**src/rtl/gf180mcu_ef_io__gpio_bank_ctrl_if.sv**
```systemverilog
// Register access port of the GPIO bank controller: single-beat valid/ready
// request with one-cycle read data return.
interface gf180mcu_ef_io__gpio_bank_ctrl_if #(
    parameter int NCH = 8
);
    logic           valid;
    logic           we;
    logic [3:0]     addr;
    logic [NCH-1:0] wdata;
    logic           ready;
    logic [NCH-1:0] rdata;

    modport master (
        output valid, we, addr, wdata,
        input  ready, rdata
    );

    modport slave (
        input  valid, we, addr, wdata,
        output ready, rdata
    );
endinterface

```
**src/rtl/gf180mcu_ef_io__gpio_bank_ctrl.sv**
```systemverilog
// Per-pin configuration, input synchronisation, edge interrupts and
// break-before-make sequencing for a bank of gf180mcu bidirectional pads.
module gf180mcu_ef_io__gpio_bank_ctrl #(
    parameter int NCH         = 8,
    parameter int SYNC_STAGES = 2,
    parameter int SETTLE      = 4
) (
    input  logic                clk_i,
    input  logic                rn_i,
    gf180mcu_ef_io__gpio_bank_ctrl_if.slave reg_if,
    input  logic [NCH-1:0]      pad_y_i,
    output logic [NCH-1:0]      pad_a_o,
    output logic [NCH-1:0]      pad_oe_o,
    output logic [NCH-1:0]      pad_ie_o,
    output logic [NCH-1:0]      pad_pu_o,
    output logic [NCH-1:0]      pad_pd_o,
    output logic [NCH-1:0]      pad_cs_o,
    output logic [NCH-1:0]      pad_sl_o,
    output logic [NCH-1:0]      pad_pdrv0_o,
    output logic [NCH-1:0]      pad_pdrv1_o,
    output logic                irq_o
);

    localparam logic [3:0] A_OUT   = 4'd0;
    localparam logic [3:0] A_OE    = 4'd1;
    localparam logic [3:0] A_IE    = 4'd2;
    localparam logic [3:0] A_PU    = 4'd3;
    localparam logic [3:0] A_PD    = 4'd4;
    localparam logic [3:0] A_CS    = 4'd5;
    localparam logic [3:0] A_SL    = 4'd6;
    localparam logic [3:0] A_DRV0  = 4'd7;
    localparam logic [3:0] A_DRV1  = 4'd8;
    localparam logic [3:0] A_IN    = 4'd9;
    localparam logic [3:0] A_PEND  = 4'd10;
    localparam logic [3:0] A_IRQEN = 4'd11;

    localparam logic [3:0] CNT_LAST = 4'(SETTLE - 1);

    typedef enum logic [1:0] {
        ST_IDLE  = 2'd0,
        ST_BREAK = 2'd1,
        ST_APPLY = 2'd2
    } state_e;

    state_e state_q, state_d;
    logic [3:0]     cnt_q, cnt_d;
    logic [NCH-1:0] ch_q, ch_d;
    logic [3:0]     sh_addr_q, sh_addr_d;
    logic [NCH-1:0] sh_data_q, sh_data_d;

    logic [NCH-1:0] out_q, out_d;
    logic [NCH-1:0] oe_q, oe_d;
    logic [NCH-1:0] ie_q, ie_d;
    logic [NCH-1:0] pu_q, pu_d;
    logic [NCH-1:0] pd_q, pd_d;
    logic [NCH-1:0] cs_q, cs_d;
    logic [NCH-1:0] sl_q, sl_d;
    logic [NCH-1:0] drv0_q, drv0_d;
    logic [NCH-1:0] drv1_q, drv1_d;
    logic [NCH-1:0] irq_en_q, irq_en_d;
    logic [NCH-1:0] pend_q, pend_d;
    logic           irq_q, irq_d;
    logic [NCH-1:0] rdata_q, rdata_d;

    logic [SYNC_STAGES-1:0][NCH-1:0] sync_q, sync_d;
    logic [NCH-1:0] in_prev_q, in_prev_d;

    logic           ready;
    logic           acc, wr_acc, rd_acc;
    logic           is_elec;
    logic           commit;
    logic [NCH-1:0] cur_elec;
    logic [NCH-1:0] new_ch;
    logic [NCH-1:0] w1c;
    logic [NCH-1:0] in_val;
    logic [NCH-1:0] rise;
    logic [NCH-1:0] rd_val;

    assign ready  = (state_q == ST_IDLE);
    assign acc    = reg_if.valid & ready;
    assign wr_acc = acc & reg_if.we;
    assign rd_acc = acc & ~reg_if.we;

    assign is_elec = (reg_if.addr >= A_CS) && (reg_if.addr <= A_DRV1);

    always_comb begin
        cur_elec = '0;
        case (reg_if.addr)
            A_CS:    cur_elec = cs_q;
            A_SL:    cur_elec = sl_q;
            A_DRV0:  cur_elec = drv0_q;
            A_DRV1:  cur_elec = drv1_q;
            default: cur_elec = '0;
        endcase
    end

    assign new_ch = reg_if.wdata ^ cur_elec;

    // IE gates the live value so clearing IE drops IN at once without an edge.
    assign in_val = sync_q[SYNC_STAGES-1] & ie_q;
    assign rise   = in_val & ~in_prev_q;

    // Reconfiguration sequencer; a write that changes nothing never leaves IDLE.
    always_comb begin
        state_d   = state_q;
        cnt_d     = cnt_q;
        ch_d      = ch_q;
        sh_addr_d = sh_addr_q;
        sh_data_d = sh_data_q;
        commit    = 1'b0;
        case (state_q)
            ST_IDLE: begin
                if (wr_acc && is_elec && (new_ch != '0)) begin
                    state_d   = ST_BREAK;
                    cnt_d     = '0;
                    ch_d      = new_ch;
                    sh_addr_d = reg_if.addr;
                    sh_data_d = reg_if.wdata;
                end
            end
            ST_BREAK: begin
                if (cnt_q == CNT_LAST) begin
                    state_d = ST_APPLY;
                    commit  = 1'b1;
                end else begin
                    cnt_d = cnt_q + 4'd1;
                end
            end
            ST_APPLY: begin
                state_d = ST_IDLE;
                ch_d    = '0;
            end
            default: begin
                state_d = ST_IDLE;
            end
        endcase
    end

    always_comb begin
        out_d    = out_q;
        oe_d     = oe_q;
        ie_d     = ie_q;
        pu_d     = pu_q;
        pd_d     = pd_q;
        cs_d     = cs_q;
        sl_d     = sl_q;
        drv0_d   = drv0_q;
        drv1_d   = drv1_q;
        irq_en_d = irq_en_q;
        w1c      = '0;
        if (wr_acc) begin
            case (reg_if.addr)
                A_OUT:   out_d    = reg_if.wdata;
                A_OE:    oe_d     = reg_if.wdata;
                A_IE:    ie_d     = reg_if.wdata;
                A_PU:    pu_d     = reg_if.wdata;
                A_PD:    pd_d     = reg_if.wdata;
                A_PEND:  w1c      = reg_if.wdata;
                A_IRQEN: irq_en_d = reg_if.wdata;
                default: ;
            endcase
        end
        if (commit) begin
            case (sh_addr_q)
                A_CS:    cs_d   = sh_data_q;
                A_SL:    sl_d   = sh_data_q;
                A_DRV0:  drv0_d = sh_data_q;
                A_DRV1:  drv1_d = sh_data_q;
                default: ;
            endcase
        end
    end

    always_comb begin
        rd_val = '0;
        case (reg_if.addr)
            A_OUT:   rd_val = out_q;
            A_OE:    rd_val = oe_q;
            A_IE:    rd_val = ie_q;
            A_PU:    rd_val = pu_q;
            A_PD:    rd_val = pd_q;
            A_CS:    rd_val = cs_q;
            A_SL:    rd_val = sl_q;
            A_DRV0:  rd_val = drv0_q;
            A_DRV1:  rd_val = drv1_q;
            A_IN:    rd_val = in_val;
            A_PEND:  rd_val = pend_q;
            A_IRQEN: rd_val = irq_en_q;
            default: rd_val = '0;
        endcase
    end

    // A new edge in the same cycle as its W1C keeps the bit set.
    assign pend_d    = (pend_q & ~w1c) | rise;
    assign irq_d     = |(pend_q & irq_en_q);
    assign rdata_d   = rd_acc ? rd_val : rdata_q;
    assign sync_d    = {sync_q[SYNC_STAGES-2:0], pad_y_i & ie_q};
    assign in_prev_d = in_val;

    always_ff @(posedge clk_i) begin
        if (!rn_i) begin
            state_q   <= ST_IDLE;
            cnt_q     <= '0;
            ch_q      <= '0;
            sh_addr_q <= '0;
            sh_data_q <= '0;
            out_q     <= '0;
            oe_q      <= '0;
            ie_q      <= '0;
            pu_q      <= '0;
            pd_q      <= '0;
            cs_q      <= '0;
            sl_q      <= '0;
            drv0_q    <= '0;
            drv1_q    <= '0;
            irq_en_q  <= '0;
            pend_q    <= '0;
            irq_q     <= 1'b0;
            rdata_q   <= '0;
            sync_q    <= '0;
            in_prev_q <= '0;
        end else begin
            state_q   <= state_d;
            cnt_q     <= cnt_d;
            ch_q      <= ch_d;
            sh_addr_q <= sh_addr_d;
            sh_data_q <= sh_data_d;
            out_q     <= out_d;
            oe_q      <= oe_d;
            ie_q      <= ie_d;
            pu_q      <= pu_d;
            pd_q      <= pd_d;
            cs_q      <= cs_d;
            sl_q      <= sl_d;
            drv0_q    <= drv0_d;
            drv1_q    <= drv1_d;
            irq_en_q  <= irq_en_d;
            pend_q    <= pend_d;
            irq_q     <= irq_d;
            rdata_q   <= rdata_d;
            sync_q    <= sync_d;
            in_prev_q <= in_prev_d;
        end
    end

    // Only the channels being reconfigured lose their driver during BREAK.
    assign pad_oe_o    = (state_q == ST_BREAK) ? (oe_q & ~ch_q) : oe_q;
    assign pad_a_o     = out_q;
    assign pad_ie_o    = ie_q;
    assign pad_pu_o    = pu_q & ~pd_q;
    assign pad_pd_o    = pd_q;
    assign pad_cs_o    = cs_q;
    assign pad_sl_o    = sl_q;
    assign pad_pdrv0_o = drv0_q;
    assign pad_pdrv1_o = drv1_q;
    assign irq_o       = irq_q;

    assign reg_if.ready = ready;
    assign reg_if.rdata = rdata_q;

endmodule
```
**src/flat_wrapper.sv**
```systemverilog
// flat-port wrapper written by rule: the top's interface ports become plain ports
module gf180mcu_ef_io__gpio_bank_ctrl_flat 
#(
    parameter int NCH         = 8,
    parameter int SYNC_STAGES = 2,
    parameter int SETTLE      = 4
)
  (clk_i, rn_i, pad_y_i, pad_a_o, pad_oe_o, pad_ie_o, pad_pu_o, pad_pd_o, pad_cs_o, pad_sl_o, pad_pdrv0_o, pad_pdrv1_o, irq_o, reg_if_valid, reg_if_we, reg_if_addr, reg_if_wdata, reg_if_ready, reg_if_rdata);
  gf180mcu_ef_io__gpio_bank_ctrl_if #(.NCH(NCH)) reg_if_i ();
  input  logic clk_i;
  input  logic rn_i;
  input  logic [NCH-1:0] pad_y_i;
  output logic [NCH-1:0] pad_a_o;
  output logic [NCH-1:0] pad_oe_o;
  output logic [NCH-1:0] pad_ie_o;
  output logic [NCH-1:0] pad_pu_o;
  output logic [NCH-1:0] pad_pd_o;
  output logic [NCH-1:0] pad_cs_o;
  output logic [NCH-1:0] pad_sl_o;
  output logic [NCH-1:0] pad_pdrv0_o;
  output logic [NCH-1:0] pad_pdrv1_o;
  output logic irq_o;
  input wire logic [$bits(reg_if_i.valid)-1:0] reg_if_valid;
  input wire logic [$bits(reg_if_i.we)-1:0] reg_if_we;
  input wire logic [$bits(reg_if_i.addr)-1:0] reg_if_addr;
  input wire logic [$bits(reg_if_i.wdata)-1:0] reg_if_wdata;
  output wire logic [$bits(reg_if_i.ready)-1:0] reg_if_ready;
  output wire logic [$bits(reg_if_i.rdata)-1:0] reg_if_rdata;
  assign reg_if_i.valid = reg_if_valid;
  assign reg_if_i.we = reg_if_we;
  assign reg_if_i.addr = reg_if_addr;
  assign reg_if_i.wdata = reg_if_wdata;
  assign reg_if_ready = reg_if_i.ready;
  assign reg_if_rdata = reg_if_i.rdata;
  gf180mcu_ef_io__gpio_bank_ctrl #(.NCH(NCH), .SYNC_STAGES(SYNC_STAGES), .SETTLE(SETTLE)) u_core (.clk_i(clk_i), .rn_i(rn_i), .reg_if(reg_if_i), .pad_y_i(pad_y_i), .pad_a_o(pad_a_o), .pad_oe_o(pad_oe_o), .pad_ie_o(pad_ie_o), .pad_pu_o(pad_pu_o), .pad_pd_o(pad_pd_o), .pad_cs_o(pad_cs_o), .pad_sl_o(pad_sl_o), .pad_pdrv0_o(pad_pdrv0_o), .pad_pdrv1_o(pad_pdrv1_o), .irq_o(irq_o));
endmodule
```
**config.mk**
```make
export PLATFORM = asap7
export DESIGN_NAME = gf180mcu_ef_io__gpio_bank_ctrl_flat
export DESIGN_NICKNAME = d
export VERILOG_FILES = /design/src/rtl/gf180mcu_ef_io__gpio_bank_ctrl_if.sv /design/src/rtl/gf180mcu_ef_io__gpio_bank_ctrl.sv /design/src/flat_wrapper.sv
export SDC_FILE = /design/constraint.sdc
export NUM_CORES = 1
export LEC_CHECK = 0
export ABC_AREA = 1
export BUFFER_PORTS_ARGS = -buffer_cell BUFx4_ASAP7_75t_R
export CAP_MARGIN = 25
export CORE_ASPECT_RATIO = 1.75
export CORE_UTILIZATION = 60
export CORNER = WC
export CTS_CLUSTER_SIZE = 30
export DETAILED_ROUTE_END_ITERATION = 10
export PLACE_DENSITY = 0.94
export SLEW_MARGIN = 20
export SYNTH_ARGS = -nofsm -noshare
export SYNTH_HDL_FRONTEND = slang
export SYNTH_SLANG_ARGS = --single-unit
```
**constraint.sdc**
```tcl
# times in ps, capacitances in fF
create_clock -name clk_i -period 911 [get_ports clk_i]
set_clock_uncertainty 5 [all_clocks]
set_input_delay 45.55 -clock clk_i [delete_from_list [all_inputs] [get_ports clk_i]]
set_output_delay 45.55 -clock clk_i [all_outputs]
set_load 2 [all_outputs]
```
**asap7_excerpts/config.mk**
```make
# From asap7/config.mk (excerpt)
# The design's config.mk overrides what is set with ?=.
export DONT_USE_CELLS          = *x1p*_ASAP7* *xp*_ASAP7*
export DONT_USE_CELLS          += SDF* ICG*
export IO_PLACER_H             ?= M4
export IO_PLACER_V             ?= M5
export MIN_ROUTING_LAYER       ?= M2
export MIN_CLK_ROUTING_LAYER   ?= M4
export MAX_ROUTING_LAYER       ?= M7
```
**asap7_excerpts/tech.lef**
```lef
# From asap7/lef/asap7_tech_1x_201209.lef (excerpt)
LAYER M2
  TYPE ROUTING ;
  DIRECTION HORIZONTAL ;
  WIDTH 0.018 ;
  PITCH 0.045 0.036 ;
END M2
LAYER M3
  TYPE ROUTING ;
  DIRECTION VERTICAL ;
  PITCH 0.036 ;
  WIDTH 0.018 ;
END M3
LAYER M4
  TYPE ROUTING ;
  DIRECTION HORIZONTAL ;
  PITCH 0.048 ;
  WIDTH 0.024 ;
END M4
LAYER M5
  TYPE ROUTING ;
  DIRECTION VERTICAL ;
  PITCH 0.048 ;
  WIDTH 0.024 ;
END M5
LAYER M6
  TYPE ROUTING ;
  DIRECTION HORIZONTAL ;
  PITCH 0.064 ;
  WIDTH 0.032 ;
END M6
LAYER M7
  TYPE ROUTING ;
  DIRECTION VERTICAL ;
  PITCH 0.064 ;
  WIDTH 0.032 ;
  TYPE ROUTING ;
  DIRECTION VERTICAL ;
END M7
# From asap7/lef/asap7sc7p5t_28_R_1x_220121a.lef (excerpt)
SITE asap7sc7p5t
  CLASS CORE ;
  SIZE 0.054 BY 0.270 ;
END asap7sc7p5t
```
**asap7_excerpts/setRC.tcl**
```tcl
# From asap7/setRC.tcl (excerpt)
# kohm/um and fF/um, for estimates until the routed wires are extracted.
set_layer_rc -layer M2 -resistance 4.62311E-02 -capacitance 1.84542E-01
set_layer_rc -layer M3 -resistance 3.63251E-02 -capacitance 1.53955E-01
set_layer_rc -layer M4 -resistance 2.03083E-02 -capacitance 1.89434E-01
set_layer_rc -layer M5 -resistance 1.93005E-02 -capacitance 1.71593E-01
set_layer_rc -layer M6 -resistance 1.18619E-02 -capacitance 1.76146E-01
set_layer_rc -layer M7 -resistance 1.25311E-02 -capacitance 1.47030E-01
set_wire_rc -signal -resistance 3.23151E-02 -capacitance 1.73323E-01
set_wire_rc -clock -resistance 5.13971E-02 -capacitance 1.44549E-01
```
**asap7_excerpts/cells.lib**
```liberty
/* Excerpt of the cell library that the flow read, with its values unchanged. Cells: for some kinds
   of gate, the type with the most total area after synthesis of run 1. Some cells of the worst
   setup path after synthesis of run 1 are included. Delay tables are given for some arcs of that
   path. Where several tables fit an arc's edges, the slowest sets its delay; tables that set no
   delay on this path are left out. The other tables are samples, cut to their first index points.
   Units and nominal conditions, the same in each file, are given once. Everything else is left out.
   */
/* asap7/lib/NLDM/asap7sc7p5t_INVBUF_RVT_SS_nldm_220122.lib.gz */
library (asap7sc7p5t_INVBUF_RVT_SS_nldm_211120) {
  delay_model : table_lookup;
  capacitive_load_unit (1,ff);
  leakage_power_unit : "1pW";
  time_unit : "1ps";
  voltage_unit : "1V";
  nom_temperature : 100;
  nom_voltage : 0.63;
  operating_conditions (PVT_0P63V_100C) {
    process : 1;
    temperature : 100;
    voltage : 0.63;
  }
  lu_table_template (delay_template_7x7_x1) {
    variable_1 : input_net_transition;
    variable_2 : total_output_net_capacitance;
  }
  cell (BUFx2_ASAP7_75t_R) {
    area : 0.0729;
    pin (Y) {
      direction : output;
      function : "A";
      timing () {
        related_pin : "A";
        timing_sense : positive_unate;
        timing_type : combinational;
        cell_fall (delay_template_7x7_x1) {
          index_1 ("5, 10, 20, 40, 80, 160, 320");
          index_2 ("1.44, 2.88, 5.76, 11.52, 23.04, 46.08, 92.16");
          values ( \
            "27.6902, 32.3373, 40.2369, 54.6986, 82.7959, 138.678, 250.223", \
            "29.3422, 33.9744, 41.8852, 56.3616, 84.4575, 140.361, 251.908", \
            "32.9584, 37.607, 45.5072, 60.0092, 88.1342, 144.035, 255.588", \
            "39.9892, 44.6455, 52.5143, 66.8659, 94.9252, 150.788, 262.339", \
            "51.0861, 56.051, 64.2226, 78.8034, 106.827, 162.144, 273.686", \
            "65.5947, 71.0918, 79.6918, 94.6481, 122.853, 178.479, 288.892", \
            "84.2326, 90.3932, 99.7744, 115.247, 143.56, 199.475, 310.949" \
          );
        }
      }
    }
    pin (A) {
      direction : input;
      capacitance : 0.5065;
    }
  }
}
/* asap7/lib/NLDM/asap7sc7p5t_OA_RVT_SS_nldm_211120.lib.gz */
library (asap7sc7p5t_OA_RVT_SS_nldm_211120) {
  lu_table_template (delay_template_7x7_x1) {
    variable_1 : input_net_transition;
    variable_2 : total_output_net_capacitance;
  }
  cell (OA211x2_ASAP7_75t_R) {
    area : 0.11664;
    leakage_power () {
      value : 2244.72;
    }
    pin (Y) {
      direction : output;
      function : "(A1 * B * C) + (A2 * B * C)";
      timing () {
        related_pin : "B";
        timing_sense : positive_unate;
        timing_type : combinational;
        when : "(A1 * A2 * C)";
        cell_fall (delay_template_7x7_x1) {
          index_1 ("5, 10, 20, 40, 80, 160, 320");
          index_2 ("1.44, 2.88, 5.76, 11.52, 23.04, 46.08, 92.16");
          values ( \
            "52.6754, 58.8834, 68.6641, 84.8274, 114.046, 170.411, 282.341", \
            "54.3689, 60.5942, 70.3764, 86.6268, 115.854, 172.225, 284.156", \
            "57.5715, 63.7942, 73.5612, 89.8033, 119.07, 175.448, 287.356", \
            "64.5959, 70.8144, 80.6286, 96.8584, 126.142, 182.533, 294.458", \
            "79.7972, 85.8514, 95.6142, 111.83, 141.093, 197.478, 309.389", \
            "105.545, 112.206, 122.343, 138.857, 168.102, 224.511, 336.308", \
            "141.372, 148.87, 160.256, 177.742, 207.79, 264.297, 376.009" \
          );
        }
      }
    }
    pin (A1) {
      direction : input;
      capacitance : 0.452518;
    }
    pin (A2) {
      direction : input;
      capacitance : 0.481403;
    }
    pin (B) {
      direction : input;
      capacitance : 0.364942;
    }
    pin (C) {
      direction : input;
      capacitance : 0.375156;
    }
  }
}
/* asap7/lib/NLDM/asap7sc7p5t_SEQ_RVT_SS_nldm_220123.lib */
library (asap7sc7p5t_SEQ_RVT_SS_nldm_220123) {
  power_lut_template (passive_power_template_7x1) {
    variable_1 : input_transition_time;
  }
  cell (DFFHQNx1_ASAP7_75t_R) {
    area : 0.2916;
    leakage_power () {
      value : 3148.24;
    }
    pin (QN) {
      direction : output;
      function : "IQN";
    }
    pin (CLK) {
      direction : input;
      capacitance : 0.446638;
      internal_power () {
        when : "(!D * !QN)";
        fall_power (passive_power_template_7x1) {
          index_1 ("5, 10, 20");
          values ( \
            "0.451302, 0.449199, 0.445102" \
          );
        }
      }
    }
    pin (D) {
      direction : input;
      capacitance : 0.524726;
    }
    ff (IQN,IQNN) {
      clocked_on : "CLK";
      next_state : "!D";
    }
  }
}
/* asap7/lib/NLDM/asap7sc7p5t_SIMPLE_RVT_SS_nldm_211120.lib.gz */
library (asap7sc7p5t_SIMPLE_RVT_SS_nldm_211120) {
  cell (NAND2x1_ASAP7_75t_R) {
    area : 0.08748;
    leakage_power () {
      value : 1019.9;
    }
    pin (Y) {
      direction : output;
      function : "(!A) + (!B)";
    }
    pin (A) {
      direction : input;
      capacitance : 0.924899;
    }
    pin (B) {
      direction : input;
      capacitance : 0.924444;
    }
  }
}
```
; ---- Use of the excerpt's cells after synthesis of run 1
[synth_cell_usage]
columns = cell_type, n, total_area_um2
row1 = DFFHQNx1, 147, 42.865
row2 = NAND2x1, 116, 10.148
row3 = OA211x2, 72, 8.398
row4 = BUFx2, 110, 8.019
row5 = other types (29), 475, 42.632
row6 = total, 920, 112.062

; ---- Slew, load and delay along the worst setup path after synthesis of run 1
; Ideal clock, no wire load.
[synth_launch]
path_kind = reg-to-reg
launch_clk_at_ps = 0.0
[synth_path_arcs]
columns = cell_type, arc, edge_in_out, input_slew_ps, fanout, load_fF, arc_delay_ps
row1 = DFFHQNx1, CLK->QN, rise->fall, 0.0, 5, 3.77, 94.4
row2 = NOR2x1, A->Y, fall->rise, 63.2, 2, 1.44, 31.4
row3 = NAND2x1, B->Y, rise->fall, 38.2, 3, 2.09, 25.7
row4 = OR3x1, A->Y, fall->fall, 29.8, 4, 2.63, 58.9
row5 = INVx1, A->Y, fall->rise, 37.5, 2, 0.87, 20.8
row6 = AND5x1, B->Y, rise->rise, 24.1, 7, 6.05, 93.3
row7 = BUFx2, A->Y, rise->rise, 98.6, 10, 5.70, 65.3
row8 = NAND2x1, B->Y, rise->fall, 47.7, 1, 0.36, 15.9
row9 = OA211x2, B->Y, fall->fall, 17.4, 1, 0.51, 52.7
row10 = BUFx2, A->Y, fall->fall, 19.7, 1, 0.52, 29.9
[synth_capture]
arrival_ps = 488.3
required_time_ps = 897.5
setup_slack_ps = 409.3

==> impl_results.md, run 1 <==
* Status: finished, final reports clean
* Starting Density at between 60% and 70%
* DR DRC count at 0
* Synth-to-layout area growth at 12.6%
* Worst slack, placed at 182 ps
* Peak VDD IR at 2.02 mV
* Arr. time, crit path at 763 ps
* H-tree level count at 4
* Final WL at 2.62 mm
* Seq/Total Area, Yosys at 38.3%
* Max Slew Vio Count at 0
* IO buf count at 105
* Largest net degree at the start of global routing at 60
* HP Class: input pin to flop
* Synth Area per Inst at 0.122 sq um
* Final Util at 69.0%
* Unrepaired setup endpoints after global routing: no
* Lkg Pwr at 1790 nW
* Vias in the first global route at 7647
* First-pass GRT wire length at 4.02 mm
* Pwr Density at 2780 nW/um^2
* Area contributors post-synth: DFFHQNx1 38%, NAND2x1 9.1%, OA211x2 7.5%
* Root buf cell: BUFx4
* TritonCTS clock tree: built
* Core ar. at 183 sq um
* Overflow after GRT at 0
* Clk Latency, worst-skew pair at around 130 ps
* Crit-path cells: BUFx2, BUFx2, BUFx4, INVx2, NOR2x2, NAND3x1, NAND2x1, NOR3x1, NOR2x1, NAND2x1, NOR2x1, AOI21x1, INVx3, OR2x2, AOI21x1
* CP Data Required Time at about 1000 ps
* Yosys warnings at 1
* Die height at about 20 um
* WL M4 at 247 um
* # clock sinks at ~150
* Yosys reg bits at 147
* CP Max Fanout at 24
* GR Util All Layers at 13.0%
* Worst-Margin Slew at 238 ps
* DR pass1 iterations at 4
* Gate Count Post-Synth at 920
* Distinct cells, synth at 33
* Die Span X at 12.3 um
* TNS Setup at 0 ps
* Reg area at 42.9 sq um
* Synth area leader: DFFHQNx1
* Num CTS Buffers at 17
* N_diodes at 0
* Routed Antenna Nets at 0
* Clock slew at reported path FFs at ~22 ps
* Syn Std Cell Area at 112 sq um
* Crit path launch type: input pin
* Initial DRC Count at 165
* DIE AREA at around 250 sq um
* Multi-input gate area at 52.8 sq um
* F_max at about 1500 MHz
* Vias post-DR at between 8000 and 9000
* Fin. Hold Viols at 0
* Layout Nets at 979
* Max-slew headroom at 25.6%
* Synth top area share at 38.3%
* Hold_ws at 6.24 ps
* Slowest CP cell: AOI21x1
* Most frequent cells in the layout: 155 x INVx1, 147 x DFFHQNx1, 116 x NAND2x1
* Share of layout cells above drive strength 1 at 32.2%
* Routability cong. at 0.632
* Crit path time final at 676 ps
* Max incr delay on CP at roughly 110 ps
* DR vias/cell at about 7.4
* Period utilisation layout at 74.2%
* Critical path type: input pin to flop
* Fillers at between 800 and 900
* I/O pin cnt at 106
* # Post-CTS Setup Buffers at 0
* # rows at 66
* Post-Layout Inst Area at 126 sq um
* Final worst slack at 235 ps
* # setup viols final at 0
* HPWL Detailed at 1.95 mm
* Commonest non-fill, non-tap cell in the layout: INVx1
* Crit end category: flop
* Placement Cell Area at 118 sq um
* M3 wire length at 1.46 mm
* DR WL/cell at between 2 and 2.5 um
* Max-Cap Viols at 0
* Wire length on M2 at 763 um
* Synth Net Count at 944
* Max Buffers Root-to-Sink at 2
## registers in the layout (all words and copies together), names as in the netlist, 4 cells and up
name and cells:
u_core.ch_q 8, u_core.pend_q 8, u_core.pad_ie_o 8, u_core.pad_pdrv0_o 8, u_core.sh_addr_q 4, u_core.pad_a_o 8, u_core.pad_pdrv1_o 8, u_core.pad_cs_o 8
u_core.sync_d 8, u_core.pad_sl_o 8, u_core.reg_if.rdata 8, u_core.sync_q 8, u_core.sh_data_q 8, u_core.pad_pd_o 8, u_core.oe_q 8, u_core.cnt_q 4
u_core.in_prev_q 8, u_core.pu_q 8, u_core.irq_en_q 8
## cell usage after synthesis
| cell | n |
|---|---|
| INVx2 | 4 |
| AND5x1 | 6 |
| OR3x1 | 21 |
| AND2x2 | 19 |
| NOR2x2 | 4 |
| AOI221x1 | 4 |
| AO22x1 | 1 |
| OR2x2 | 1 |
| BUFx4f | 1 |
| AOI22x1 | 3 |
| NOR3x1 | 10 |
| NAND3x1 | 34 |
| XOR2x2 | 1 |
| INVx3 | 1 |
| OA211x2 | 72 |
| OA21x2 | 38 |
| NOR2x1 | 35 |
| AO221x1 | 2 |
| AOI21x1 | 34 |
| INVx1 | 156 |
| NAND2x1 | 116 |
| BUFx2 | 110 |
| BUFx3 | 6 |
| AND3x1 | 22 |
| BUFx6f | 4 |
| OAI21x1 | 17 |
| AOI211x1 | 1 |
| AO21x1 | 15 |
| DFFHQNx1 | 147 |
| OA22x2 | 2 |
| OR4x1 | 5 |
| OAI22x1 | 5 |
| AO32x1 | 23 |
## worst max-delay path, delay by kind of cell
kind            cells  cell delay (ps)
simple gates        8              368
buf+inv             5              213
compound gates      2              127
## layout make-up
| cell class | count | area share [%] |
|---|---|---|
| well taps | 132 | 3.05 |
| clock inverters | 3 | 0.173 |
| inverters | 161 | 5.66 |
| flip-flops and latches | 147 | 34.0 |
| clock buffers | 28 | 4.74 |
| multi-input cells | 491 | 41.9 |
| repair buffers | 137 | 10.5 |
## report_power, final
part	switching [mW]	leakage (nW)	total [mW]	internal [mW]
sequential	0.00160	372	0.156	0.154
clock	0.0579	127	0.167	0.109
combinational	0.0165	1290	0.0280	0.0103
## cells by family after synthesis
family	share of synthesized area [%]
AO/OA/AOI/OAI	22.4
AND/OR/NAND/NOR	24.6
XOR/XNOR	0.143
buffers and inverters	14.6
flip-flops	38.3
## worst paths after layout
| check | startpoint | endpoint | slack (ps) | depth (start not counted) |
|---|---|---|---|---|
| worst max-delay path | reg_if_addr[2] | u_core.ch_q[7] | 235 | 15 |
| worst min-delay path | pad_y_i[0] | u_core.sync_d[8] | 6 | 4 |
| worst max register to register | u_core.state_q[0] | u_core.ch_q[7] | 264 | 8 |
| worst min register to register | u_core.sync_d[8] | u_core.sync_q[8] | 63 | 1 |
## routing by layer
layer,vias to the layer above,GRT usage [%],share of wire (%)
M1,3032,-,-
M2,4379,23.6,29
M3,608,29.8,56
M4,127,3.06,9.4
M5,0,5.88,5.9
M6,0,0,0
M7,-,0,0
## per-stage QoR
stage	instances	power, mW
floorplan	920	0.180
CTS	1095	0.349
finish	1099	0.350
global placement	1039	0.186
detailed placement	1039	0.186
global route	1099	0.356
## what timing repair did
item                                   in CTS  in global routing
hold buffers                               25                  2
endpoints found under the hold margin      61                  2
gates resized for setup                     0                  0
No activity file was read; power rests on OpenSTA's default activity.
==> run 2: changes to the inputs <==
Settings changed: CORE_UTILIZATION 60 to 53, PLACE_DENSITY 0.94 to 0.89.
Clock period 911 ps to 580 ps, I/O delays scaled along.
==> run 2 against run 1 <==
Effect of this change: die area rose by 11%; flip-flop and latch count did not move; clock power rose by 72%; combinational power rose by 65%; global-route usage fell by 1.0 points; final area rose by 3.2%; via count fell by 0.26%; wire length rose by 2.4%; sequential power rose by 56%; clock-buffer cell count did not move; largest power group unchanged.
==> impl_results.md, run 2 (synthesized netlist as in run 1, its figures left out) <==
* Vias post-DR at 8125 (-0.26%)
* Crit path launch type: flop
* IO buf count at 105 (unchanged)
* Max Slew Vio Count at 0 (unchanged)
* Part of the power in the clock network at 49.7% (+2.1 points)
* Status: finished, final reports clean
* Max Buffers Root-to-Sink at 2 (unchanged)
* # clock sinks at 147 (unchanged)
* Commonest non-fill, non-tap cell in the layout: INVx1
* TNS Setup at 0 ps (unchanged)
* Fin. Hold Viols at 0 (unchanged)
* Layout Nets at 1015 (+3.7%)
* R2r worst-path depth at 7 (-1)
* Final WL at 2.69 mm (+2.4%)
* First-pass GRT wire length at 4.08 mm (+1.6%)
* # setup viols final at 0 (unchanged)
* Core ar. at 207 sq um (+13%)
* F_max at 1970 MHz
* Pwr Density at 4440 nW/um^2 (+60%)
* Num CTS Buffers at 17 (unchanged)
* HPWL Detailed at 2.01 mm (+3.1%)
* Max-Cap Viols at 0 (unchanged)
* Routed Antenna Nets at 0 (unchanged)
* Die height at 21.2 um (+5.8%)
* Clock slew at reported path FFs at 24 ps (about the same)
* Crit end category: flop
* N_diodes at 0 (unchanged)
* Grt M2 use at 22.4% (-1.2 points)
* Worst-Margin Slew at 231 ps (-6.91 ps)
* DR pass1 iterations at 4 (unchanged)
* Crit path launch: u_core.cnt_q[0]
* Post-Layout Inst Area at 130 sq um (+3.2%)
* GR Util M3 at 28.0% (-1.9 points)
* Combinational fraction of design power at 8.0% (about the same)
* Sw Share at 21.5% (-0.15 points)
* Placement Cell Area at 119 sq um (+1.2%)
* Hold wc startpoint: reg_if_addr[0]
* Min-Delay Path Depth at 5 (+1)
* DR WL/cell at 2.35 um (-1.7%)
* Synth-to-layout area growth at 16.1%
* TritonCTS clock tree: built
* DR vias/cell at 7.10 (-4.2%)
* M4 Usage GRT at 3.05% (-0.014 points)
* Routability cong. at 0.614 (-2.7%)
* Period utilisation layout at between 80 and 90%
* Starting Density at 54.1% (-7.2 points)
* Share of layout cells above drive strength 1 at 34.7% (+2.5 points)
* R2r setup slk at 73 ps (-191 ps)
* Cell Int Power at 0.451 mW (+66%)
* DIE AREA at 276 sq um (+11%)
* CP Data Required Time at 693 ps (-305 ps)
* Peak VDD IR at 4.00 mV (+98%)
* Arr. time, crit path at 620 ps (-143 ps)
* Vias in the first global route at 7604 (-0.56%)
* Clk Latency, worst-skew pair at 126 ps (about the same)
* H-tree level count at 4 (unchanged)
* GRT Max-Usage Layer: M3
* I/O pin cnt at 106 (unchanged)
* Overflow after GRT at 0 (unchanged)
* HP Class: input pin to flop
* DR DRC count at 0 (unchanged)
* CP Max Fanout at 9 (-63%)
* # rows at 70 (+6.1%)
* Max-slew headroom at 27.7% (+2.2 points)
* Initial DRC Count at 166 (+0.61%)
* GR Util All Layers at 11.9% (-1.0 points)
* Largest net degree at the start of global routing at 112 (+87%)
* FF-to-FF Start: u_core.cnt_q[0]
* Lkg Pwr at 1880 nW (+4.6%)
* Critical path type: flop to flop
* Pwr Total at 0.577 mW (+65%)
* Unrepaired setup endpoints after global routing: no
* Crit path time final at between 500 and 600 ps
* Die Span X at 13.0 um (+5.4%)
* Psw at 0.124 mW (+64%)
* Root buf cell: BUFx4
* Most frequent cells in the layout: 155 x INVx1, 147 x DFFHQNx1, 116 x NAND2x1
* Sequential fraction of design power at 42.3% (-2.1 points)
==> run 2: cell count changes in the layout (fill, tap and decap cells not counted) <==
cell     before  now
INVx6         0    1
BUFx6f        1    2
INVx5         0    1
BUFx10       19   20
BUFx5         0    1
BUFx3         0    1
BUFx4f        2    1
INVx3         4    3
BUFx2        33   63
BUFx24        4    5
BUFx16f       0    1
BUFx12f       0    1
==> run 2: through the flow <==
step	setup WS [ps]	cells	utilization [%]	hold slack [ps]
after floorplan	78.3	920	-	27.9
after global placement	36.8	1060	57.4	66.8
after detailed placement	30.9	1060	57.4	67.1
after CTS	71.3	1139	62.4	0.345
after global routing	53.8	1144	62.8	7.32
final	72.6	1144	62.8	11.4
==> run 2: cell type report <==
class                      instances  area, sq um
inverter                         161         7.14
multi-input combinational        491         52.8
sequential                       147         42.9
clock buffer                      28         6.56
clock inverter                     4        0.365
timing repair buffer             173         16.3
fill                             938         77.0
tap                              140         4.08
==> run 2: critical path, stage by stage (launching register included) <==
cell and delay [ps]:
DFFHQNx1 106, NOR2x1 33, NAND2x1 27, OR3x1 67
INVx1 25, AND5x1 100, INVx1 76, OA21x2 56
==> run 2: timing repair <==
item | 4_1_cts | 5_1_grt
gates resized for setup | 0 | 0
setup buffers | 0 | 0
hold endpoints to repair | 71 | 15
hold buffers | 47 | 3
==> run 2: routing by layer <==
layer	vias up	wire (um)
M6	0	0
M3	583	1530
M7	-	0
M4	91	255
M5	0	114
M1	3105	-
M2	4346	784
==> run 2: power groups by stage <==
| stage | logic, mW | registers [mW] | clock network, mW |
|---|---|---|---|
| floorplan | 0.0300 | 0.252 | 0 |
| global placement | 0.0403 | 0.252 | 0 |
| detailed placement | 0.0406 | 0.252 | 0 |
| CTS | 0.0446 | 0.244 | 0.287 |
| global route | 0.0477 | 0.244 | 0.295 |
| finish | 0.0462 | 0.244 | 0.287 |
==> run 2: final timing paths <==
check | endpoint
max reg2reg | u_core.pad_pdrv1_o[4]
min reg2reg | u_core.sync_q[15]
max | u_core.pad_pdrv1_o[4]
min | u_core.sh_addr_q[0]
==> run 3: changes to the inputs <==
Settings changed: CORE_MARGIN from default to 1.2, CORE_UTILIZATION 53 to 54, CTS_BUF_LIST from default to BUFx4_ASAP7_75t_R, PLACE_DENSITY 0.89 to 0.9.
==> run 3 against run 2 <==
Effect of this change: non-clock buffer count down 13; utilization down 1.7 points; clock power down 51%; final area down 4.1%; cell count down 1.1%; flip-flop and latch count unchanged; wire length down 2.0%; hold slack worse by 3.8 ps; critical path type unchanged; largest power group is now registers; largest cell class unchanged.
==> impl_results.md, run 3 (synthesized netlist as in run 1, its figures left out) <==
* DR DRC count at 0 (unchanged)
* Crit-path cells: INVx1, NAND3x1, NAND2x1, INVx1, AOI21x1, NOR2x1, NAND2x1, NOR2x1, AOI21x1, BUFx2, OAI21x1, AOI21x1
* Crit path launch type: flop
* Overflow after GRT at 0 (unchanged)
* Starting Density at 54.9% (+0.81 points)
* # Post-CTS Setup Buffers at 0 (unchanged)
* Clock slew at reported path FFs at 40 ps (+16 ps)
* Routed Antenna Nets at 0 (unchanged)
* IO buf count at 105 (unchanged)
* DR pass1 iterations at 4 (unchanged)
* # setup viols final at 0 (unchanged)
* TritonCTS clock tree: built
* # rows at 70 (unchanged)
* Critical path type: flop to flop
* Hold_ws at 7.60 ps (-3.80 ps)
* TNS Setup at 0 ps (unchanged)
* Largest net degree at the start of global routing at 112 (unchanged)
* Max incr delay on CP at 92 ps (-14 ps)
* R2r setup slk at 66 ps (-6 ps)
* Non-Filler Instances at 1131 (-1.1%)
* Num CTS Buffers at 17 (unchanged)
* # hold bufs at CTS at 35 (-26%)
* Die height at 21.5 um (+1.0%)
* Initial DRC Count at 197 (+19%)
* GR Util All Layers at 11.1% (-0.79 points)
* Most frequent cells in the layout: 155 x INVx1, 147 x DFFHQNx1, 122 x BUFx4
* FF-to-FF Start: u_core.pad_pdrv0_o[3]
* Share of layout cells above drive strength 1 at 33.8% (-0.86 points)
* Unrepaired setup endpoints after global routing: no
* Crit end category: flop
* Routability cong. at 0.620 (+0.93%)
* DR WL/cell at 2.33 um (-0.88%)
* DR vias/cell at 7.21 (+1.4%)
* Lkg Pwr at 1760 nW (-6.3%)
* DIE AREA at 285 sq um (+3.4%)
* Synth-to-layout area growth at 11.4%
* I/O pin cnt at 106 (unchanged)
* Max-Cap Viols at 0 (unchanged)
* Period utilisation layout at 88.6% (+1.1 points)
* Crit path time final at 514 ps (+6.32 ps)
* Core ar. at 204 sq um (-1.5%)
* Pwr Density at 3420 nW/um^2 (-23%)
* CP Data Required Time at 660 ps (-32 ps)
* Fillers at 1008 (+7.5%)
* Pwr Total at 0.426 mW (-26%)
* Reg2reg end: u_core.ch_q[1]
* F_max at 1950 MHz (-1.2%)
* Peak VDD IR at 2.29 mV (-43%)
* Hold worst-path end: u_core.pad_a_o[7]
* Max Buffers Root-to-Sink at 2 (unchanged)
* # resized after CTS at 0 (unchanged)
* Most common cell type on the critical path: AOI21x1
* Final Util at 61.2% (-1.7 points)
* Root buf cell: BUFx4
* CP Max Fanout at 9 (unchanged)
* First-pass GRT wire length at 3.99 mm (-2.3%)
* N_diodes at 0 (unchanged)
* Vias in the first global route at 7590 (-0.18%)
* Hold wc startpoint: reg_if_wdata[7]
* Worst-Margin Slew at 237 ps (+6.23 ps)
* Slowest CP cell: DFFHQNx1
* Clk Latency, worst-skew pair at 113 ps (-13 ps)
* Min-Delay Path Depth at 3 (-2)
* R2r worst-path depth at 12 (+5)
* Commonest non-fill, non-tap cell in the layout: INVx1
* # clock sinks at 147 (unchanged)
* HPWL Detailed at 2.05 mm (+2.0%)
* Fin. Hold Viols at 0 (unchanged)
* Vias post-DR at 8149 (+0.30%)
* Status: finished, final reports clean
* HP Class: input pin to flop
* Max Slew Vio Count at 0 (unchanged)
* H-tree level count at 4 (unchanged)
* Die Span X at 13.3 um (+2.3%)
* Final WL at 2.63 mm (-2.0%)
* Layout Nets at 1002 (-1.3%)
* Max-slew headroom at 25.8% (-1.9 points)
* Inst Count DP at 1061 (+0.094%)
* Arr. time, crit path at 594 ps (-26 ps)
## run 3: cell count changes in the layout (fill, tap and decap cells not counted), moves of 2 or more
cell and change:
BUFx10 -20, BUFx2 -15, BUFx24 -5, BUFx3 +2, BUFx4 +16, INVx2 +7
INVx4 +2
## run 3: final cells by class
type	instances	area [sq um]	area share (%)
inverter	161	7.14	5.72
tap	140	4.08	3.27
clock buffer	17	1.74	1.39
timing repair buffer	160	15.0	12.0
multi-input combinational	491	52.8	42.3
clock inverter	15	1.17	0.934
sequential	147	42.9	34.3
## run 3: per-stage QoR
stage	setup WS [ps]	cell area, sq um
floorplan	78.3	112
global route	45.7	125
finish	66.3	125
global placement	45.7	119
detailed placement	38.2	119
CTS	68.2	125
## run 3: power by group
group / switching (mW) / internal [mW]
registers: 0.00253 / 0.239
clock network: 0.0904 / 0.0498
logic: 0.0259 / 0.0168
## run 3: how the worst max path moves through the flow
stage	startpoint	to	slack (ps)	cells past startpoint
floorplan	u_core.cnt_q[0]	u_core.pad_sl_o[6]	78	9
global placement	reg_if_addr[0]	u_core.ch_q[2]	46	14
detailed placement	reg_if_addr[2]	u_core.sh_addr_q[2]	38	15
CTS	u_core.pad_pdrv0_o[6]	u_core.ch_q[1]	68	12
global route	u_core.pad_pdrv0_o[6]	u_core.ch_q[1]	46	12
finish	u_core.pad_pdrv0_o[3]	u_core.ch_q[1]	66	12
## run 3: critical path, delay by kind of cell, from the launching register on
kind / cells / cell delay (ps)
and+or+nand+nor: 5 / 133
buffers and inverters: 3 / 132
AOI/OAI and AO/OA: 4 / 120
DFF: 1 / 92
## run 3: per-layer routing
metal / vias to the layer above / GRT usage (%) / wire length, um
M1: 3079 / - / -
M2: 4363 / 20.4 / 778
M3: 596 / 26.6 / 1480
M4: 111 / 2.48 / 236
M5: 0 / 3.81 / 133
M6: 0 / 0 / 0
M7: - / 0 / 0
